--- src/rtl/rop_rmw_ctrl_if.sv ---
// ---------------------------------------------------------------------------
// rop_rmw_ctrl_if
// Bundles every handshake and data signal of the ROP read-modify-write
// controller: fragment input, framebuffer read request/response, blender
// issue/result, framebuffer write, and status.
//   master : the controller side (drives frag_ready, rd_req_*, blend_*,
//            wr_valid/addr/data, busy, err_rsp)
//   slave  : the environment side (shader, memory, blender)
// ---------------------------------------------------------------------------
interface rop_rmw_ctrl_if #(
  parameter int ADDR_W = 16
);
  logic              frag_valid;
  logic              frag_ready;
  logic [ADDR_W-1:0] frag_addr;
  logic [31:0]       frag_src0;
  logic [31:0]       frag_src1;
  logic [3:0]        frag_fsel;
  logic              rd_req_valid;
  logic              rd_req_ready;
  logic [ADDR_W-1:0] rd_req_addr;
  logic              rd_rsp_valid;
  logic [31:0]       rd_rsp_data;
  logic              blend_valid;
  logic [31:0]       blend_src0;
  logic [31:0]       blend_src1;
  logic [31:0]       blend_dst;
  logic [3:0]        blend_fsel;
  logic              blend_out_valid;
  logic [31:0]       blend_out_color;
  logic              wr_valid;
  logic              wr_ready;
  logic [ADDR_W-1:0] wr_addr;
  logic [31:0]       wr_data;
  logic              busy;
  logic              err_rsp;

  modport master (
    input  frag_valid, frag_addr, frag_src0, frag_src1, frag_fsel,
    output frag_ready,
    output rd_req_valid, rd_req_addr,
    input  rd_req_ready, rd_rsp_valid, rd_rsp_data,
    output blend_valid, blend_src0, blend_src1, blend_dst, blend_fsel,
    input  blend_out_valid, blend_out_color,
    output wr_valid, wr_addr, wr_data,
    input  wr_ready,
    output busy, err_rsp
  );

  modport slave (
    output frag_valid, frag_addr, frag_src0, frag_src1, frag_fsel,
    input  frag_ready,
    input  rd_req_valid, rd_req_addr,
    output rd_req_ready, rd_rsp_valid, rd_rsp_data,
    input  blend_valid, blend_src0, blend_src1, blend_dst, blend_fsel,
    output blend_out_valid, blend_out_color,
    input  wr_valid, wr_addr, wr_data,
    output wr_ready,
    input  busy, err_rsp
  );
endinterface

--- src/rtl/rop_rmw_ctrl.sv ---
// ---------------------------------------------------------------------------
// rop_rmw_ctrl
// Read-modify-write sequencer for the raster-op stage. Fragments are queued
// in a circular DEPTH-entry pending buffer; each entry reads its destination
// colour, is sent once to the blender, and the blended colour is written back
// in fragment-accept order. A fragment whose address matches any occupied
// entry is stalled so same-address fragments never overlap.
// Ports:
//   clk   : clock, all state on the rising edge
//   rst_n : synchronous active-low reset
//   bus   : rop_rmw_ctrl_if.master (fragment, read, blend, write, status)
// ---------------------------------------------------------------------------
module rop_rmw_ctrl #(
  parameter int DEPTH  = 4,
  parameter int ADDR_W = 16
) (
  input  logic           clk,
  input  logic           rst_n,
  rop_rmw_ctrl_if.master bus
);
  localparam int PW = $clog2(DEPTH);
  localparam int CW = PW + 1;

  // pending buffer
  logic [ADDR_W-1:0] addr_r [DEPTH];
  logic [31:0]       src0_r [DEPTH];
  logic [31:0]       src1_r [DEPTH];
  logic [3:0]        fsel_r [DEPTH];
  logic [31:0]       dst_r  [DEPTH];
  logic [DEPTH-1:0]  occ_r;
  logic [DEPTH-1:0]  dst_ok_r;

  logic [PW-1:0] alloc_r, issue_r, rsp_r, blend_r, retire_r;
  // pointer gaps are tracked as counts so a full buffer is never mistaken
  // for an empty one when two pointers coincide
  logic [CW-1:0] count_r, pend_rd_r, out_rd_r;

  logic              ready_en_r;
  logic              in_flight_r;
  logic              blend_valid_r;
  logic [31:0]       blend_src0_r, blend_src1_r, blend_dst_r;
  logic [3:0]        blend_fsel_r;
  logic [ADDR_W-1:0] blend_addr_r;
  logic              wr_valid_r;
  logic [ADDR_W-1:0] wr_addr_r;
  logic [31:0]       wr_data_r;
  logic              err_rsp_r;

  logic hazard_s, frag_ready_s, acc_s, rd_go_s, rsp_ok_s, rsp_err_s;
  logic blend_rdy_s, blend_go_s, wr_go_s, res_load_s;

  // address hazard against every occupied entry, including one retiring now
  always_comb begin
    hazard_s = 1'b0;
    for (int i = 0; i < DEPTH; i++) begin
      if (occ_r[i] && (addr_r[i] == bus.frag_addr)) begin
        hazard_s = 1'b1;
      end else begin
        hazard_s = hazard_s;
      end
    end
  end

  // blend candidate: response already stored, or arriving this cycle (bypass)
  always_comb begin
    if (dst_ok_r[blend_r]) begin
      blend_rdy_s = 1'b1;
    end else if (rsp_ok_s && (rsp_r == blend_r)) begin
      blend_rdy_s = 1'b1;
    end else begin
      blend_rdy_s = 1'b0;
    end
  end

  assign frag_ready_s = ready_en_r && (count_r < CW'(DEPTH)) && !hazard_s;
  assign acc_s        = bus.frag_valid && frag_ready_s;
  assign rd_go_s      = (pend_rd_r != CW'(0)) && bus.rd_req_ready;
  assign rsp_ok_s     = bus.rd_rsp_valid && (out_rd_r != CW'(0));
  assign rsp_err_s    = bus.rd_rsp_valid && (out_rd_r == CW'(0));
  assign blend_go_s   = blend_rdy_s && !in_flight_r && !wr_valid_r;
  assign res_load_s   = in_flight_r && bus.blend_out_valid;
  assign wr_go_s      = wr_valid_r && bus.wr_ready;

  // all controller state: buffer, pointers, blend issue, write holding register
  always_ff @(posedge clk) begin
    if (!rst_n) begin
      for (int i = 0; i < DEPTH; i++) begin
        addr_r[i] <= '0;
        src0_r[i] <= 32'h0;
        src1_r[i] <= 32'h0;
        fsel_r[i] <= 4'h0;
        dst_r[i]  <= 32'h0;
      end
      occ_r         <= '0;
      dst_ok_r      <= '0;
      alloc_r       <= '0;
      issue_r       <= '0;
      rsp_r         <= '0;
      blend_r       <= '0;
      retire_r      <= '0;
      count_r       <= '0;
      pend_rd_r     <= '0;
      out_rd_r      <= '0;
      ready_en_r    <= 1'b0;
      in_flight_r   <= 1'b0;
      blend_valid_r <= 1'b0;
      blend_src0_r  <= 32'h0;
      blend_src1_r  <= 32'h0;
      blend_dst_r   <= 32'h0;
      blend_fsel_r  <= 4'h0;
      blend_addr_r  <= '0;
      wr_valid_r    <= 1'b0;
      wr_addr_r     <= '0;
      wr_data_r     <= 32'h0;
      err_rsp_r     <= 1'b0;
    end else begin
      ready_en_r <= 1'b1;
      if (acc_s) begin
        addr_r[alloc_r]   <= bus.frag_addr;
        src0_r[alloc_r]   <= bus.frag_src0;
        src1_r[alloc_r]   <= bus.frag_src1;
        fsel_r[alloc_r]   <= bus.frag_fsel;
        occ_r[alloc_r]    <= 1'b1;
        dst_ok_r[alloc_r] <= 1'b0;
        alloc_r           <= alloc_r + PW'(1);
      end
      if (rd_go_s) begin
        issue_r <= issue_r + PW'(1);
      end
      if (rsp_ok_s) begin
        dst_r[rsp_r]    <= bus.rd_rsp_data;
        dst_ok_r[rsp_r] <= 1'b1;
        rsp_r           <= rsp_r + PW'(1);
      end
      if (rsp_err_s) begin
        err_rsp_r <= 1'b1;
      end
      pend_rd_r <= pend_rd_r + CW'(acc_s) - CW'(rd_go_s);
      out_rd_r  <= out_rd_r + CW'(rd_go_s) - CW'(rsp_ok_s);
      count_r   <= count_r + CW'(acc_s) - CW'(wr_go_s);

      blend_valid_r <= blend_go_s;
      if (blend_go_s) begin
        blend_src0_r <= src0_r[blend_r];
        blend_src1_r <= src1_r[blend_r];
        blend_fsel_r <= fsel_r[blend_r];
        blend_addr_r <= addr_r[blend_r];
        blend_dst_r  <= dst_ok_r[blend_r] ? dst_r[blend_r] : bus.rd_rsp_data;
        blend_r      <= blend_r + PW'(1);
        in_flight_r  <= 1'b1;
      end else if (res_load_s) begin
        in_flight_r <= 1'b0;
      end

      if (res_load_s) begin
        wr_valid_r <= 1'b1;
        wr_addr_r  <= blend_addr_r;
        wr_data_r  <= bus.blend_out_color;
      end else if (wr_go_s) begin
        wr_valid_r <= 1'b0;
      end

      if (wr_go_s) begin
        occ_r[retire_r]    <= 1'b0;
        dst_ok_r[retire_r] <= 1'b0;
        retire_r           <= retire_r + PW'(1);
      end
    end
  end

  assign bus.frag_ready   = frag_ready_s;
  assign bus.rd_req_valid = (pend_rd_r != CW'(0));
  assign bus.rd_req_addr  = addr_r[issue_r];
  assign bus.blend_valid  = blend_valid_r;
  assign bus.blend_src0   = blend_src0_r;
  assign bus.blend_src1   = blend_src1_r;
  assign bus.blend_dst    = blend_dst_r;
  assign bus.blend_fsel   = blend_fsel_r;
  assign bus.wr_valid     = wr_valid_r;
  assign bus.wr_addr      = wr_addr_r;
  assign bus.wr_data      = wr_data_r;
  assign bus.busy         = (count_r != CW'(0)) || wr_valid_r;
  assign bus.err_rsp      = err_rsp_r;
endmodule

--- src/flat_wrapper.sv ---
// flat-port wrapper written by rule: the top's interface ports become plain ports
module rop_rmw_ctrl_flat 
#(
  parameter int DEPTH  = 4,
  parameter int ADDR_W = 16
)
  (clk, rst_n, bus_frag_valid, bus_frag_addr, bus_frag_src0, bus_frag_src1, bus_frag_fsel, bus_frag_ready, bus_rd_req_valid, bus_rd_req_addr, bus_rd_req_ready, bus_rd_rsp_valid, bus_rd_rsp_data, bus_blend_valid, bus_blend_src0, bus_blend_src1, bus_blend_dst, bus_blend_fsel, bus_blend_out_valid, bus_blend_out_color, bus_wr_valid, bus_wr_addr, bus_wr_data, bus_wr_ready, bus_busy, bus_err_rsp);
  rop_rmw_ctrl_if #(.ADDR_W(ADDR_W)) bus_i ();
  input  logic clk;
  input  logic rst_n;
  input wire logic [$bits(bus_i.frag_valid)-1:0] bus_frag_valid;
  input wire logic [$bits(bus_i.frag_addr)-1:0] bus_frag_addr;
  input wire logic [$bits(bus_i.frag_src0)-1:0] bus_frag_src0;
  input wire logic [$bits(bus_i.frag_src1)-1:0] bus_frag_src1;
  input wire logic [$bits(bus_i.frag_fsel)-1:0] bus_frag_fsel;
  output wire logic [$bits(bus_i.frag_ready)-1:0] bus_frag_ready;
  output wire logic [$bits(bus_i.rd_req_valid)-1:0] bus_rd_req_valid;
  output wire logic [$bits(bus_i.rd_req_addr)-1:0] bus_rd_req_addr;
  input wire logic [$bits(bus_i.rd_req_ready)-1:0] bus_rd_req_ready;
  input wire logic [$bits(bus_i.rd_rsp_valid)-1:0] bus_rd_rsp_valid;
  input wire logic [$bits(bus_i.rd_rsp_data)-1:0] bus_rd_rsp_data;
  output wire logic [$bits(bus_i.blend_valid)-1:0] bus_blend_valid;
  output wire logic [$bits(bus_i.blend_src0)-1:0] bus_blend_src0;
  output wire logic [$bits(bus_i.blend_src1)-1:0] bus_blend_src1;
  output wire logic [$bits(bus_i.blend_dst)-1:0] bus_blend_dst;
  output wire logic [$bits(bus_i.blend_fsel)-1:0] bus_blend_fsel;
  input wire logic [$bits(bus_i.blend_out_valid)-1:0] bus_blend_out_valid;
  input wire logic [$bits(bus_i.blend_out_color)-1:0] bus_blend_out_color;
  output wire logic [$bits(bus_i.wr_valid)-1:0] bus_wr_valid;
  output wire logic [$bits(bus_i.wr_addr)-1:0] bus_wr_addr;
  output wire logic [$bits(bus_i.wr_data)-1:0] bus_wr_data;
  input wire logic [$bits(bus_i.wr_ready)-1:0] bus_wr_ready;
  output wire logic [$bits(bus_i.busy)-1:0] bus_busy;
  output wire logic [$bits(bus_i.err_rsp)-1:0] bus_err_rsp;
  assign bus_i.frag_valid = bus_frag_valid;
  assign bus_i.frag_addr = bus_frag_addr;
  assign bus_i.frag_src0 = bus_frag_src0;
  assign bus_i.frag_src1 = bus_frag_src1;
  assign bus_i.frag_fsel = bus_frag_fsel;
  assign bus_frag_ready = bus_i.frag_ready;
  assign bus_rd_req_valid = bus_i.rd_req_valid;
  assign bus_rd_req_addr = bus_i.rd_req_addr;
  assign bus_i.rd_req_ready = bus_rd_req_ready;
  assign bus_i.rd_rsp_valid = bus_rd_rsp_valid;
  assign bus_i.rd_rsp_data = bus_rd_rsp_data;
  assign bus_blend_valid = bus_i.blend_valid;
  assign bus_blend_src0 = bus_i.blend_src0;
  assign bus_blend_src1 = bus_i.blend_src1;
  assign bus_blend_dst = bus_i.blend_dst;
  assign bus_blend_fsel = bus_i.blend_fsel;
  assign bus_i.blend_out_valid = bus_blend_out_valid;
  assign bus_i.blend_out_color = bus_blend_out_color;
  assign bus_wr_valid = bus_i.wr_valid;
  assign bus_wr_addr = bus_i.wr_addr;
  assign bus_wr_data = bus_i.wr_data;
  assign bus_i.wr_ready = bus_wr_ready;
  assign bus_busy = bus_i.busy;
  assign bus_err_rsp = bus_i.err_rsp;
  rop_rmw_ctrl #(.DEPTH(DEPTH), .ADDR_W(ADDR_W)) u_core (.clk(clk), .rst_n(rst_n), .bus(bus_i));
endmodule
--- config.mk ---
export PLATFORM = ihp-sg13g2
export DESIGN_NAME = rop_rmw_ctrl_flat
export DESIGN_NICKNAME = d
export VERILOG_FILES = /design/src/rtl/rop_rmw_ctrl_if.sv /design/src/rtl/rop_rmw_ctrl.sv /design/src/flat_wrapper.sv
export SDC_FILE = /design/constraint.sdc
export NUM_CORES = 1
export LEC_CHECK = 0
export ABC_AREA = 0
export BUFFER_PORTS_ARGS = -buffer_cell sg13g2_buf_2
export CORE_MARGIN = 20
export CORE_UTILIZATION = 53
export CTS_CLUSTER_DIAMETER = 50
export DETAILED_ROUTE_END_ITERATION = 8
export GPL_TIMING_DRIVEN = 0
export PLACE_DENSITY_LB_ADDON = 0.3
export SLEW_MARGIN = 40
export SYNTH_ARGS = -nofsm -noshare
export SYNTH_HDL_FRONTEND = slang
export SYNTH_SLANG_ARGS = --single-unit
--- constraint.sdc ---
create_clock -name clk -period 2.3 [get_ports clk]
set_clock_uncertainty 0.1 [all_clocks]
set_input_delay 0.115 -clock clk [delete_from_list [all_inputs] [get_ports clk]]
set_output_delay 0.115 -clock clk [all_outputs]
set_load 0.1 [all_outputs]
==> impl_metrics.py, run 1 <==
metrics = {
    "floorplan": {
        "coreArea_um2": 114000,
        "row_count": 89,
        "fp.dieW_um": 379.2,
        "die_y_um": 379.2,
        "initial_core_util_pct": 53.50,
        "design.die.area_um2": 143800,
        "taps": 0,
        "ios": 325,
    },
    "route": {
        "drtIter0Drc": 2457,
        "drtPass1Iterations": 5,
        "final_antenna_net_count": 0,
        "metal2_length_mm": 82.29,
        "vias": 30640,
        "vias_per_cell": 6.260,
        "wire_per_inst_um": 35.04,
        "drt_wl_total_mm": 171.5,
        "dr_wl_metal3_mm": 76.45,
        "route.metal4.wl_mm": 12.33,
        "drc_errors": 0,
    },
    "worst_setup_path": {
        "startpoint_type": "register",
        "cpPeakStageDelay_ns": 0.22,
        "cpLargestDelayFamily": "buffers and inverters",
        "slowest_stage": "buf_1",
        "critPathBufInv": 6,
        "critPathKind": "register to register",
        "required_ns": 2.41,
        "path_cells": "buf_2 > xnor2_1 > nand4_1 > nor4_2 > a21oi_2 > and4_1 > buf_4 > and3_2 > buf_4 > buf_8 > buf_8 > buf_1 > o21ai_1",
        "worst_setup_path_end_kind": "register",
        "cp_max_fo": 8,
        "crit_arrival_ns": 2.36,
    },
    "power": {
        "power_mw": 32.20,
        "power_frac_comb_pct": 8.0,
        "swShare_pct": 18.11,
        "ir_drop_mv": 11.53,
        "seq_power_share_pct": 49.3,
        "switching_power_mw": 5.833,
        "p_per_area_nw_per_um2": 398.7,
        "p_clk_share_pct": 42.6,
        "p_leak_nw": 2668,
        "p_int_mw": 26.37,
    },
    "hold_path": {
        "hold_class": "input pin to register",
    },
    "cts": {
        "cts_root_buffer": "buf_16",
        "numClockSinks": 664,
        "cts_made_buffers": 129,
        "postCtsSetupRepairBufs": 0,
        "cts_buffer_depth": 3,
        "clk_latency_ns": 0.37,
        "tritoncts": "done",
        "cts.clk_slew.worst_paths_ns": 0.02,
        "htree_levels": 4,
    },
    "yosys": {
        "synthDistinctLibCells": 36,
        "yosysTopAreaCellShare_pct": 53.33,
        "syn-cell-area_um2": 60990,
        "yosysWarnings": 1,
        "yosysSeqAreaShare_pct": 53.33,
        "ys.flop_type": "dfrbpq_1",
        "ys_ff_latch": 664,
        "synth_area_leaders": "dfrbpq_1 (53%), mux4_1 (8.3%), o21ai_1 (5.6%)",
        "yosysTopAreaCell": "dfrbpq_1",
        "synthCells": 3249,
        "avgSynthCellArea_um2": 18.77,
    },
    "finish": {
        "nets": 4967,
        "stdcell_count": 4895,
        "stdcell_area_um2": 80780,
        "layout_common_cells": "dfrbpq_1 (664), tiehi (664), buf_1 (444), buf_2 (412), nand2_1 (407)",
        "drive_gt1_share_pct": 15.18,
        "nFillCells": 5059,
        "num_antenna_cells": 0,
        "utilization_pct": 70.85,
        "area_delta_synth_final_pct": 32.43,
    },
    "sta": {
        "worstMarginPinSlew_ns": 0.5347,
        "slew_headroom_pct": 78.68,
        "fanout_violations": 1,
        "fin_crit_sh_pct": 97.69,
        "finalHoldViolCount": 0,
        "finalMaxSlewViolations": 0,
        "setup_viol": 0,
        "fin_crit_ns": 2.247,
        "fmax_ghz": 0.4450,
    },
    "placed_design": {
        "dp_cells": 4523,
        "io_buffers": 306,
        "place_congestion": 0.5174,
        "place_area_um2": 70800,
        "hpwl_mm": 133.3,
    },
    "global_routing": {
        "grt_pass1_wl_mm": 245.7,
        "grt_pass1_vias": 30070,
        "grt_overflow": 0,
        "track_usage_pct": 15.11,
        "antenna_found_initial": 0,
        "grt_max_degree": 17,
    },
    "run": {
        "drv_cap": 0,
    },
    "run_status": {
        "violations": "max-fanout violations",
        "status": "finished with violations",
    },
}
-- Yosys cell counts, types with 35 or more instances --
| master | instances |
|---|---|
| xnor2_1 | 71 |
| buf_2 | 59 |
| buf_1 | 199 |
| nor2_1 | 184 |
| nor2b_1 | 35 |
| a21oi_1 | 279 |
| o21ai_1 | 377 |
| and2_1 | 38 |
| buf_8 | 80 |
| mux4_1 | 133 |
| nand2b_1 | 93 |
| nand4_1 | 179 |
| nand3_1 | 345 |
| dfrbpq_1 | 664 |
| nand2_1 | 407 |
-- layer usage --
layer   track usage (%)  part of all wire [%]  vias up
Metal5          0.02843                  0.27        -
Metal2            36.08                    48    14340
Metal3            24.21                    45     1531
Metal1                -                     -    14710
Metal4            1.401                   7.2       60
-- layout make-up --
class,instances,area (um2),area share [%]
flip-flops and latches,664,32530,40.27
plain buffers,368,4463,5.526
repair buffers,769,7778,9.630
multi-input cells,2207,23990,29.70
inverters,9,48.99,0.06065
clock buffers,159,6733,8.336
clock inverters,55,411.9,0.5099
tie cells,664,4819,5.966
-- state kept, by name (all words and copies together) (netlist names), 4 cells and up, named ones only --
register,flops
u_core.bus.wr_addr,16
u_core.bus.wr_data,32
u_core.dst_ok_r,4
u_core.src1_r,128
u_core.addr_r,64
u_core.bus.blend_src0,32
u_core.blend_addr_r,16
u_core.occ_r,4
u_core.fsel_r,16
u_core.dst_r,128
u_core.bus.blend_src1,32
u_core.src0_r,128
u_core.bus.blend_dst,32
u_core.bus.blend_fsel,4
-- power by group through the flow --
stage | sequential (mW) | combinational [mW] | clock [mW]
2_1_floorplan | 16.2 | 1.34 | 0
6_report | 15.9 | 2.59 | 13.7
3_5_place_dp | 16.0 | 2.33 | 0
5_1_grt | 15.9 | 2.72 | 14.2
3_3_place_gp | 16.0 | 2.16 | 0
4_1_cts | 15.9 | 2.52 | 13.7
-- kinds of logic (layout without fill, tap and decap cells) --
group / count (synthesis) / count (layout) / synth area share, %
other: 1 / 664 / 0.01190
buffers and inverters: 377 / 1360 / 7.386
XOR/XNOR: 77 / 77 / 1.832
AND/OR/NAND/NOR: 1303 / 1303 / 18.29
AO/OA/AOI/OAI: 661 / 661 / 9.864
multiplexers: 166 / 166 / 9.290
flip-flops: 664 / 664 / 53.33
-- path summary, 6_finish.rpt --
kind | startpoint | cells past startpoint | slack [ns] | to
worst max-delay path | u_core.addr_r[3][3] | 13 | 0.05 | u_core.addr_r[1][11]
worst min register to register | u_core.src1_r[2][12] | 2 | 0.19 | u_core.src1_r[2][12]
worst max register to register | u_core.addr_r[3][3] | 13 | 0.05 | u_core.addr_r[1][11]
worst min-delay path | rst_n | 2 | 0.13 | u_core.ready_en_r
-- metrics by stage --
stage | hold slack, ns | setup TNS [ns] | setup WS, ns
after floorplan | 0.04723 | 0 | 0.6905
after global placement | 0.1172 | 0 | 0.2551
after detailed placement | 0.1198 | -127.81 | -0.5770
after CTS | 0.06511 | 0 | 0.008246
after global routing | 0.05605 | -0.03020 | -0.008239
final | 0.1281 | 0 | 0.05302
-- repair_timing --
action                                 in CTS  in global routing
pin swaps                                   4                  7
resized for setup                          55                 26
hold buffers                              158                  0
endpoints found under the hold margin     530                  0
setup endpoints to repair                 402                272
No activity file was read; power rests on OpenSTA's default activity.
==> run 2, diff against run 1 <==
--- a/config.mk
+++ b/config.mk
@@ -12,7 +12,7 @@
 export CTS_CLUSTER_DIAMETER = 50
 export DETAILED_ROUTE_END_ITERATION = 8
 export GPL_TIMING_DRIVEN = 0
-export PLACE_DENSITY_LB_ADDON = 0.3
+export PLACE_DENSITY = 0.75
 export SLEW_MARGIN = 40
 export SYNTH_ARGS = -nofsm -noshare
 export SYNTH_HDL_FRONTEND = slang
==> run 2 against run 1 <==
Compared with the run above:
- the flow finishes with violations (max-fanout violations, negative setup slack)
- via count decreased by 0.13%
- critical path depth grew 3
- maximum frequency shrank 2.7%
- utilization about the same
- count of clock-buffer cells in the layout fell by 6
- total power shrank 1.0%
- critical path type is now input pin to register
- highest routed layer unchanged
==> impl_metrics.py, run 2 (synthesis results as in run 1) <==
metrics = {
    "worst_setup_path": {
        "startpoint_type": "input pin",
        "slowest_stage": "dlygate4sd3_1",
        "reg2reg_from": "u_core.addr_r[0][12]",
        "crit_top_cell": "buf_8",
        "path_cells": "dlygate4sd3_1 > buf_8 > xnor2_1 > nand4_1 > nor4_1 > a22oi_1 > and4_1 > buf_4 > buf_8 > buf_8 > buf_8 > buf_4 > buf_4 > buf_2 > nand4_1 > o21ai_1",
        "worst_setup_path_end_kind": "register",
        "r2r_end": "u_core.src0_r[0][19]",
        "cpLargestDelayFamily": "buffers and inverters",
        "rrSetupSlack_ns": 0.02,
        "crit_arrival_ns": 2.44,
        "r2r_cells": 14,
        "cp_max_fo": 8,
        "critPathKind": "input pin to register",
        "required_ns": 2.43,
        "cpPeakStageDelay_ns": 0.40,
        "critPathBufInv": 9,
    },
    "cts": {
        "cts_made_buffers": 127,
        "cts_buffer_depth": 3,
        "cts_root_buffer": "buf_16",
        "cts.clk_slew.worst_paths_ns": 0.02,
        "clk_latency_ns": 0.35,
        "htree_levels": 4,
        "tritoncts": "done",
        "numClockSinks": 664,
    },
    "global_routing": {
        "antenna_found_initial": 1,
        "grt_overflow": 0,
        "grt_pass1_wl_mm": 244.1,
        "grt_max_degree": 17,
        "track_usage_pct": 14.98,
        "grt_pass1_vias": 30300,
    },
    "route": {
        "vias_per_cell": 6.258,
        "vias": 30600,
        "dr_wl_metal3_mm": 76.58,
        "drc_errors": 0,
        "metal2_length_mm": 80.67,
        "final_antenna_net_count": 0,
        "drtPass1Iterations": 5,
        "route.metal4.wl_mm": 11.83,
        "wire_per_inst_um": 34.78,
        "drtIter0Drc": 2449,
        "drt_wl_total_mm": 170.1,
    },
    "run_status": {
        "status": "finished with violations",
        "violations": "max-fanout violations, negative setup slack",
    },
    "floorplan": {
        "ios": 325,
        "taps": 0,
        "initial_core_util_pct": 53.50,
        "die_y_um": 379.2,
        "row_count": 89,
        "design.die.area_um2": 143800,
        "fp.dieW_um": 379.2,
        "coreArea_um2": 114000,
    },
    "finish": {
        "stdcell_count": 4890,
        "multi_input_area_um2": 23980,
        "nFillCells": 5019,
        "nets": 4967,
        "area_delta_synth_final_pct": 32.34,
        "num_antenna_cells": 0,
        "drive_gt1_share_pct": 15.30,
        "reg_top3": "u_core.dst_r: 128 flops, u_core.src0_r: 128 flops, u_core.src1_r: 128 flops",
        "layout_common_cells": "dfrbpq_1 (664), tiehi (664), buf_1 (428), buf_2 (415), nand2_1 (407)",
        "seqCellArea_um2": 32530,
    },
    "sta": {
        "finalMaxSlewViolations": 0,
        "fin_ws_ns": -0.008724,
        "finalHoldViolCount": 0,
        "fmax_ghz": 0.4331,
        "setup_viol": 2,
        "worstMarginPinSlew_ns": 0.5305,
        "fin_crit_sh_pct": 100.4,
        "hold_ws_ns": 0.1819,
        "fin_crit_ns": 2.309,
        "slew_headroom_pct": 78.84,
        "fanout_violations": 1,
    },
    "placed_design": {
        "io_buffers": 306,
        "place_congestion": 0.5263,
        "dp_cells": 4523,
        "hpwl_mm": 132.3,
        "pre_cts_ws_ns": -0.5321,
    },
    "run": {
        "drv_cap": 0,
    },
    "power": {
        "p_leak_nw": 2678,
        "power_mw": 31.88,
        "p_per_area_nw_per_um2": 394.9,
        "ir_drop_mv": 10.86,
    },
    "hold_path": {
        "holdPathStages": 2,
        "hold_class": "register to register",
        "worstHoldStart": "u_core.bus.err_rsp",
        "holdPathEnd": "u_core.bus.err_rsp",
    },
}
## run 2: repair_timing
action,4_1_cts,5_1_grt
pin swaps,4,9
setup buffers,0,2
hold buffers,158,0
resized for setup,46,69
endpoints found under the setup margin,403,334
hold endpoints to repair,532,0
## run 2: final cells by class
class | count | area share, %
multi-input cells | 2207 | 29.71
clock buffers | 153 | 8.112
repair buffers | 771 | 9.807
plain buffers | 368 | 5.557
clock inverters | 54 | 0.4855
tie cells | 664 | 5.970
flip-flops and latches | 664 | 40.30
inverters | 9 | 0.06069
## run 2: worst max path at each step
| stage | from | to | slack [ns] | cells past startpoint |
|---|---|---|---|---|
| floorplan | u_core.addr_r[2][11] | u_core.dst_ok_r[1] | 0.69 | 12 |
| global placement | u_core.addr_r[3][3] | u_core.src1_r[3][16] | 0.20 | 12 |
| detailed placement | u_core.addr_r[3][3] | u_core.src0_r[2][30] | -0.53 | 14 |
| CTS | u_core.addr_r[3][3] | u_core.fsel_r[0][2] | 0.005 | 14 |
| global route | u_core.addr_r[3][3] | u_core.addr_r[3][2] | -0.02 | 14 |
| finish | bus_frag_addr[12] | u_core.src0_r[0][19] | -0.009 | 16 |
## run 2: worst reg2reg max path: cells and delay by family, from the launching register on
kind	cells	stage delay, ns
buffers and inverters	7	0.76
AND/OR/NAND/NOR	4	0.70
flip-flops	1	0.22
AO/OA/AOI/OAI	2	0.22
XOR/XNOR	1	0.16
## run 2: routing by layer
metal   GRT usage (%)  share of wire [%]  vias up
Metal1              -                  -    14710
Metal2          35.45                 47    14400
Metal3          24.27                 45     1435
Metal4          1.170                7.0       57
Metal5         0.1943               0.59        -
## run 2: power by group
group | switching (mW) | internal (mW)
clock network | 4.21 | 9.19
logic | 1.50 | 1.09
registers | 0.0521 | 15.8
## run 2: metrics by stage
| stage | util [%] | cell area [um2] | TNS (ns) |
|---|---|---|---|
| 6_report | 70.80 | 80720 | -0.01069 |
| 5_1_grt | 70.80 | 80720 | -0.3035 |
| 4_1_cts | 70.59 | 80470 | 0 |
| 3_5_place_dp | 62.10 | 70800 | -141.35 |
| 3_3_place_gp | 60.16 | 68580 | 0 |
| 2_1_floorplan | - | 65810 | 0 |
==> run 3, diff against run 2 <==
--- a/config.mk
+++ b/config.mk
@@ -9,11 +9,11 @@
 export BUFFER_PORTS_ARGS = -buffer_cell sg13g2_buf_2
 export CORE_MARGIN = 20
 export CORE_UTILIZATION = 53
-export CTS_CLUSTER_DIAMETER = 50
+export CTS_CLUSTER_DIAMETER = 80
 export DETAILED_ROUTE_END_ITERATION = 8
 export GPL_TIMING_DRIVEN = 0
 export PLACE_DENSITY = 0.75
-export SLEW_MARGIN = 40
+export REMOVE_ABC_BUFFERS = 1
 export SYNTH_ARGS = -nofsm -noshare
 export SYNTH_HDL_FRONTEND = slang
 export SYNTH_SLANG_ARGS = --single-unit
==> run 3 against run 2 <==
Compared with the run above:
- the flow still finishes with violations (max-fanout violations, negative setup slack)
- cell count is 4.0% lower
- maximum frequency down 1.1%
- non-clock buffer count shrank 105
- routed wire length fell by 15%
- worst setup slack lost 0.025 ns
- via count decreased by 5.3%
- worst hold slack got worse by 0.046 ns
- critical path type unchanged
==> impl_metrics.py, run 3 (synthesis results as in run 1) <==
metrics = {
    "sta": {
        "rsz0062_at_grt": "true",
        "fin_crit_ns": 2.334,
        "finalMaxSlewViolations": 0,
        "hold_ws_ns": 0.1355,
        "worstMarginPinSlew_ns": 0.4749,
        "fanout_violations": 1,
        "fin_ws_ns": -0.03369,
        "fmax_ghz": 0.4285,
        "fin_crit_sh_pct": 101.5,
        "slew_headroom_pct": 81.06,
        "finalHoldViolCount": 0,
        "setup_viol": 9,
    },
    "worst_setup_path": {
        "path_cells": "dlygate4sd3_1 > buf_2 > xnor2_1 > nand4_1 > nor4_2 > a22oi_1 > and4_2 > buf_8 > buf_16 > buf_16 > nand3_1 > buf_2 > buf_8 > buf_2 > buf_16 > buf_8 > nand3_1 > o21ai_1",
        "cpLargestDelayFamily": "buffers and inverters",
        "crit_arrival_ns": 2.45,
        "reg2reg_from": "u_core.addr_r[1][4]",
        "slowest_stage": "dlygate4sd3_1",
        "critPathBufInv": 10,
        "critPathKind": "input pin to register",
        "r2r_cells": 16,
        "cp_max_fo": 8,
        "rrSetupSlack_ns": 0.01,
        "r2r_end": "u_core.src0_r[3][21]",
        "cpPeakStageDelay_ns": 0.37,
        "worst_setup_path_end_kind": "register",
        "startpoint_type": "input pin",
        "required_ns": 2.41,
    },
    "placed_design": {
        "place_congestion": 0.5177,
        "io_buffers": 324,
        "hpwl_mm": 104.8,
        "pre_cts_ws_ns": -1.677,
        "place_area_um2": 67820,
    },
    "global_routing": {
        "grt_max_degree": 17,
        "antenna_found_initial": 1,
        "grt_overflow": 0,
        "grt_pass1_vias": 28580,
        "grt_pass1_wl_mm": 213.1,
        "track_usage_pct": 12.54,
    },
    "finish": {
        "stdcell_area_um2": 78930,
        "nets": 4837,
        "nFillCells": 4946,
        "utilization_pct": 69.24,
        "drive_gt1_share_pct": 13.76,
        "reg_top3": "u_core.dst_r: 128 flops, u_core.src0_r: 128 flops, u_core.src1_r: 128 flops",
        "layout_common_cells": "tiehi (664), dfrbpq_1 (648), nand2_1 (407), buf_1 (382)",
        "num_antenna_cells": 0,
        "final_common_cell": "tiehi",
        "area_delta_synth_final_pct": 29.41,
    },
    "floorplan": {
        "ios": 325,
        "fp.dieW_um": 379.2,
        "initial_core_util_pct": 53.50,
        "row_count": 89,
        "die_y_um": 379.2,
        "design.die.area_um2": 143800,
        "coreArea_um2": 114000,
        "taps": 0,
    },
    "power": {
        "p_clk_share_pct": 37.4,
        "p_int_mw": 24.12,
        "swShare_pct": 17.28,
        "switching_power_mw": 5.039,
        "seq_power_share_pct": 54.5,
        "ir_drop_mv": 15.36,
        "p_leak_nw": 2789,
        "power_frac_comb_pct": 8.2,
        "p_per_area_nw_per_um2": 369.5,
    },
    "route": {
        "vias": 28980,
        "drc_errors": 0,
        "drt_wl_total_mm": 145.2,
        "wire_per_inst_um": 30.92,
        "vias_per_cell": 6.171,
        "final_antenna_net_count": 0,
        "drtPass1Iterations": 4,
        "drtIter0Drc": 1755,
    },
    "hold_path": {
        "worstHoldStart": "bus_blend_out_valid",
        "holdPathStages": 5,
        "holdPathEnd": "u_core.bus.wr_data[23]",
        "hold_class": "input pin to register",
    },
    "run_status": {
        "violations": "max-fanout violations, negative setup slack",
        "status": "finished with violations",
    },
    "cts": {
        "clk_latency_ns": 0.37,
        "cts.clk_slew.worst_paths_ns": 0.03,
        "cts_made_buffers": 102,
        "tritoncts": "done",
        "htree_levels": 4,
        "numClockSinks": 664,
        "cts_root_buffer": "buf_16",
        "cts_buffer_depth": 3,
    },
    "run": {
        "drv_cap": 0,
    },
}
## run 3: how the worst max path moves through the flow
stage,from,endpoint,depth (start not counted)
floorplan,u_core.addr_r[1][9],u_core.addr_r[2][0],7
global placement,rst_n,u_core.bus.wr_data[22],3
detailed placement,bus_frag_addr[9],u_core.src0_r[3][0],20
CTS,u_core.addr_r[1][4],u_core.src0_r[3][0],17
global route,u_core.addr_r[2][9],u_core.src1_r[3][19],17
finish,bus_frag_addr[3],u_core.src0_r[3][21],18
## run 3: what timing repair did
action	CTS	global route
endpoints found under the setup margin	466	425
gates resized for setup	198	224
pin swaps	19	91
endpoints found under the hold margin	531	0
setup buffers	10	71
hold buffers	151	0
## run 3: cell type report
| type | count | area (um2) | area share, % |
|---|---|---|---|
| clock buffer | 115 | 5216 | 6.609 |
| clock inverter | 3 | 19.96 | 0.02529 |
| inverter | 9 | 48.99 | 0.06206 |
| multi-input combinational | 2207 | 23990 | 30.40 |
| sequential | 664 | 32560 | 41.25 |
| tie | 664 | 4819 | 6.105 |
| timing repair buffer | 1034 | 12280 | 15.55 |
## run 3: per-layer routing
layer	vias up	wire length [um]	track usage, %
Metal5	-	43	0
Metal4	7	5845	0.1172
Metal2	13650	76420	31.49
Metal1	14380	-	-
Metal3	951	62890	19.70
## run 3: worst min-delay path, stage by stage
cell     delay, ns
buf_2         0.06
buf_1         0.13
buf_1         0.13
nand3_1       0.06
a21oi_1       0.05
## run 3: power by group through the flow
stage	clock (mW)	sequential [mW]	combinational (mW)
6_report	10.9	15.9	2.38
5_1_grt	11.4	15.9	2.52
4_1_cts	10.9	15.9	2.25
3_5_place_dp	0	16.0	2.04
3_3_place_gp	0	16.1	2.22
2_1_floorplan	0	16.3	1.23
## run 3: metrics by stage
| stage | power [mW] | cells | setup TNS, ns |
|---|---|---|---|
| 3_3_place_gp | 18.37 | 3868 | -6892.71 |
| 4_1_cts | 29.05 | 4627 | 0 |
| 3_5_place_dp | 18.06 | 4355 | -349.88 |
| 6_report | 29.17 | 4696 | -0.1736 |
| 5_1_grt | 29.77 | 4696 | -16.85 |
| 2_1_floorplan | 17.55 | 3544 | -2193.48 |
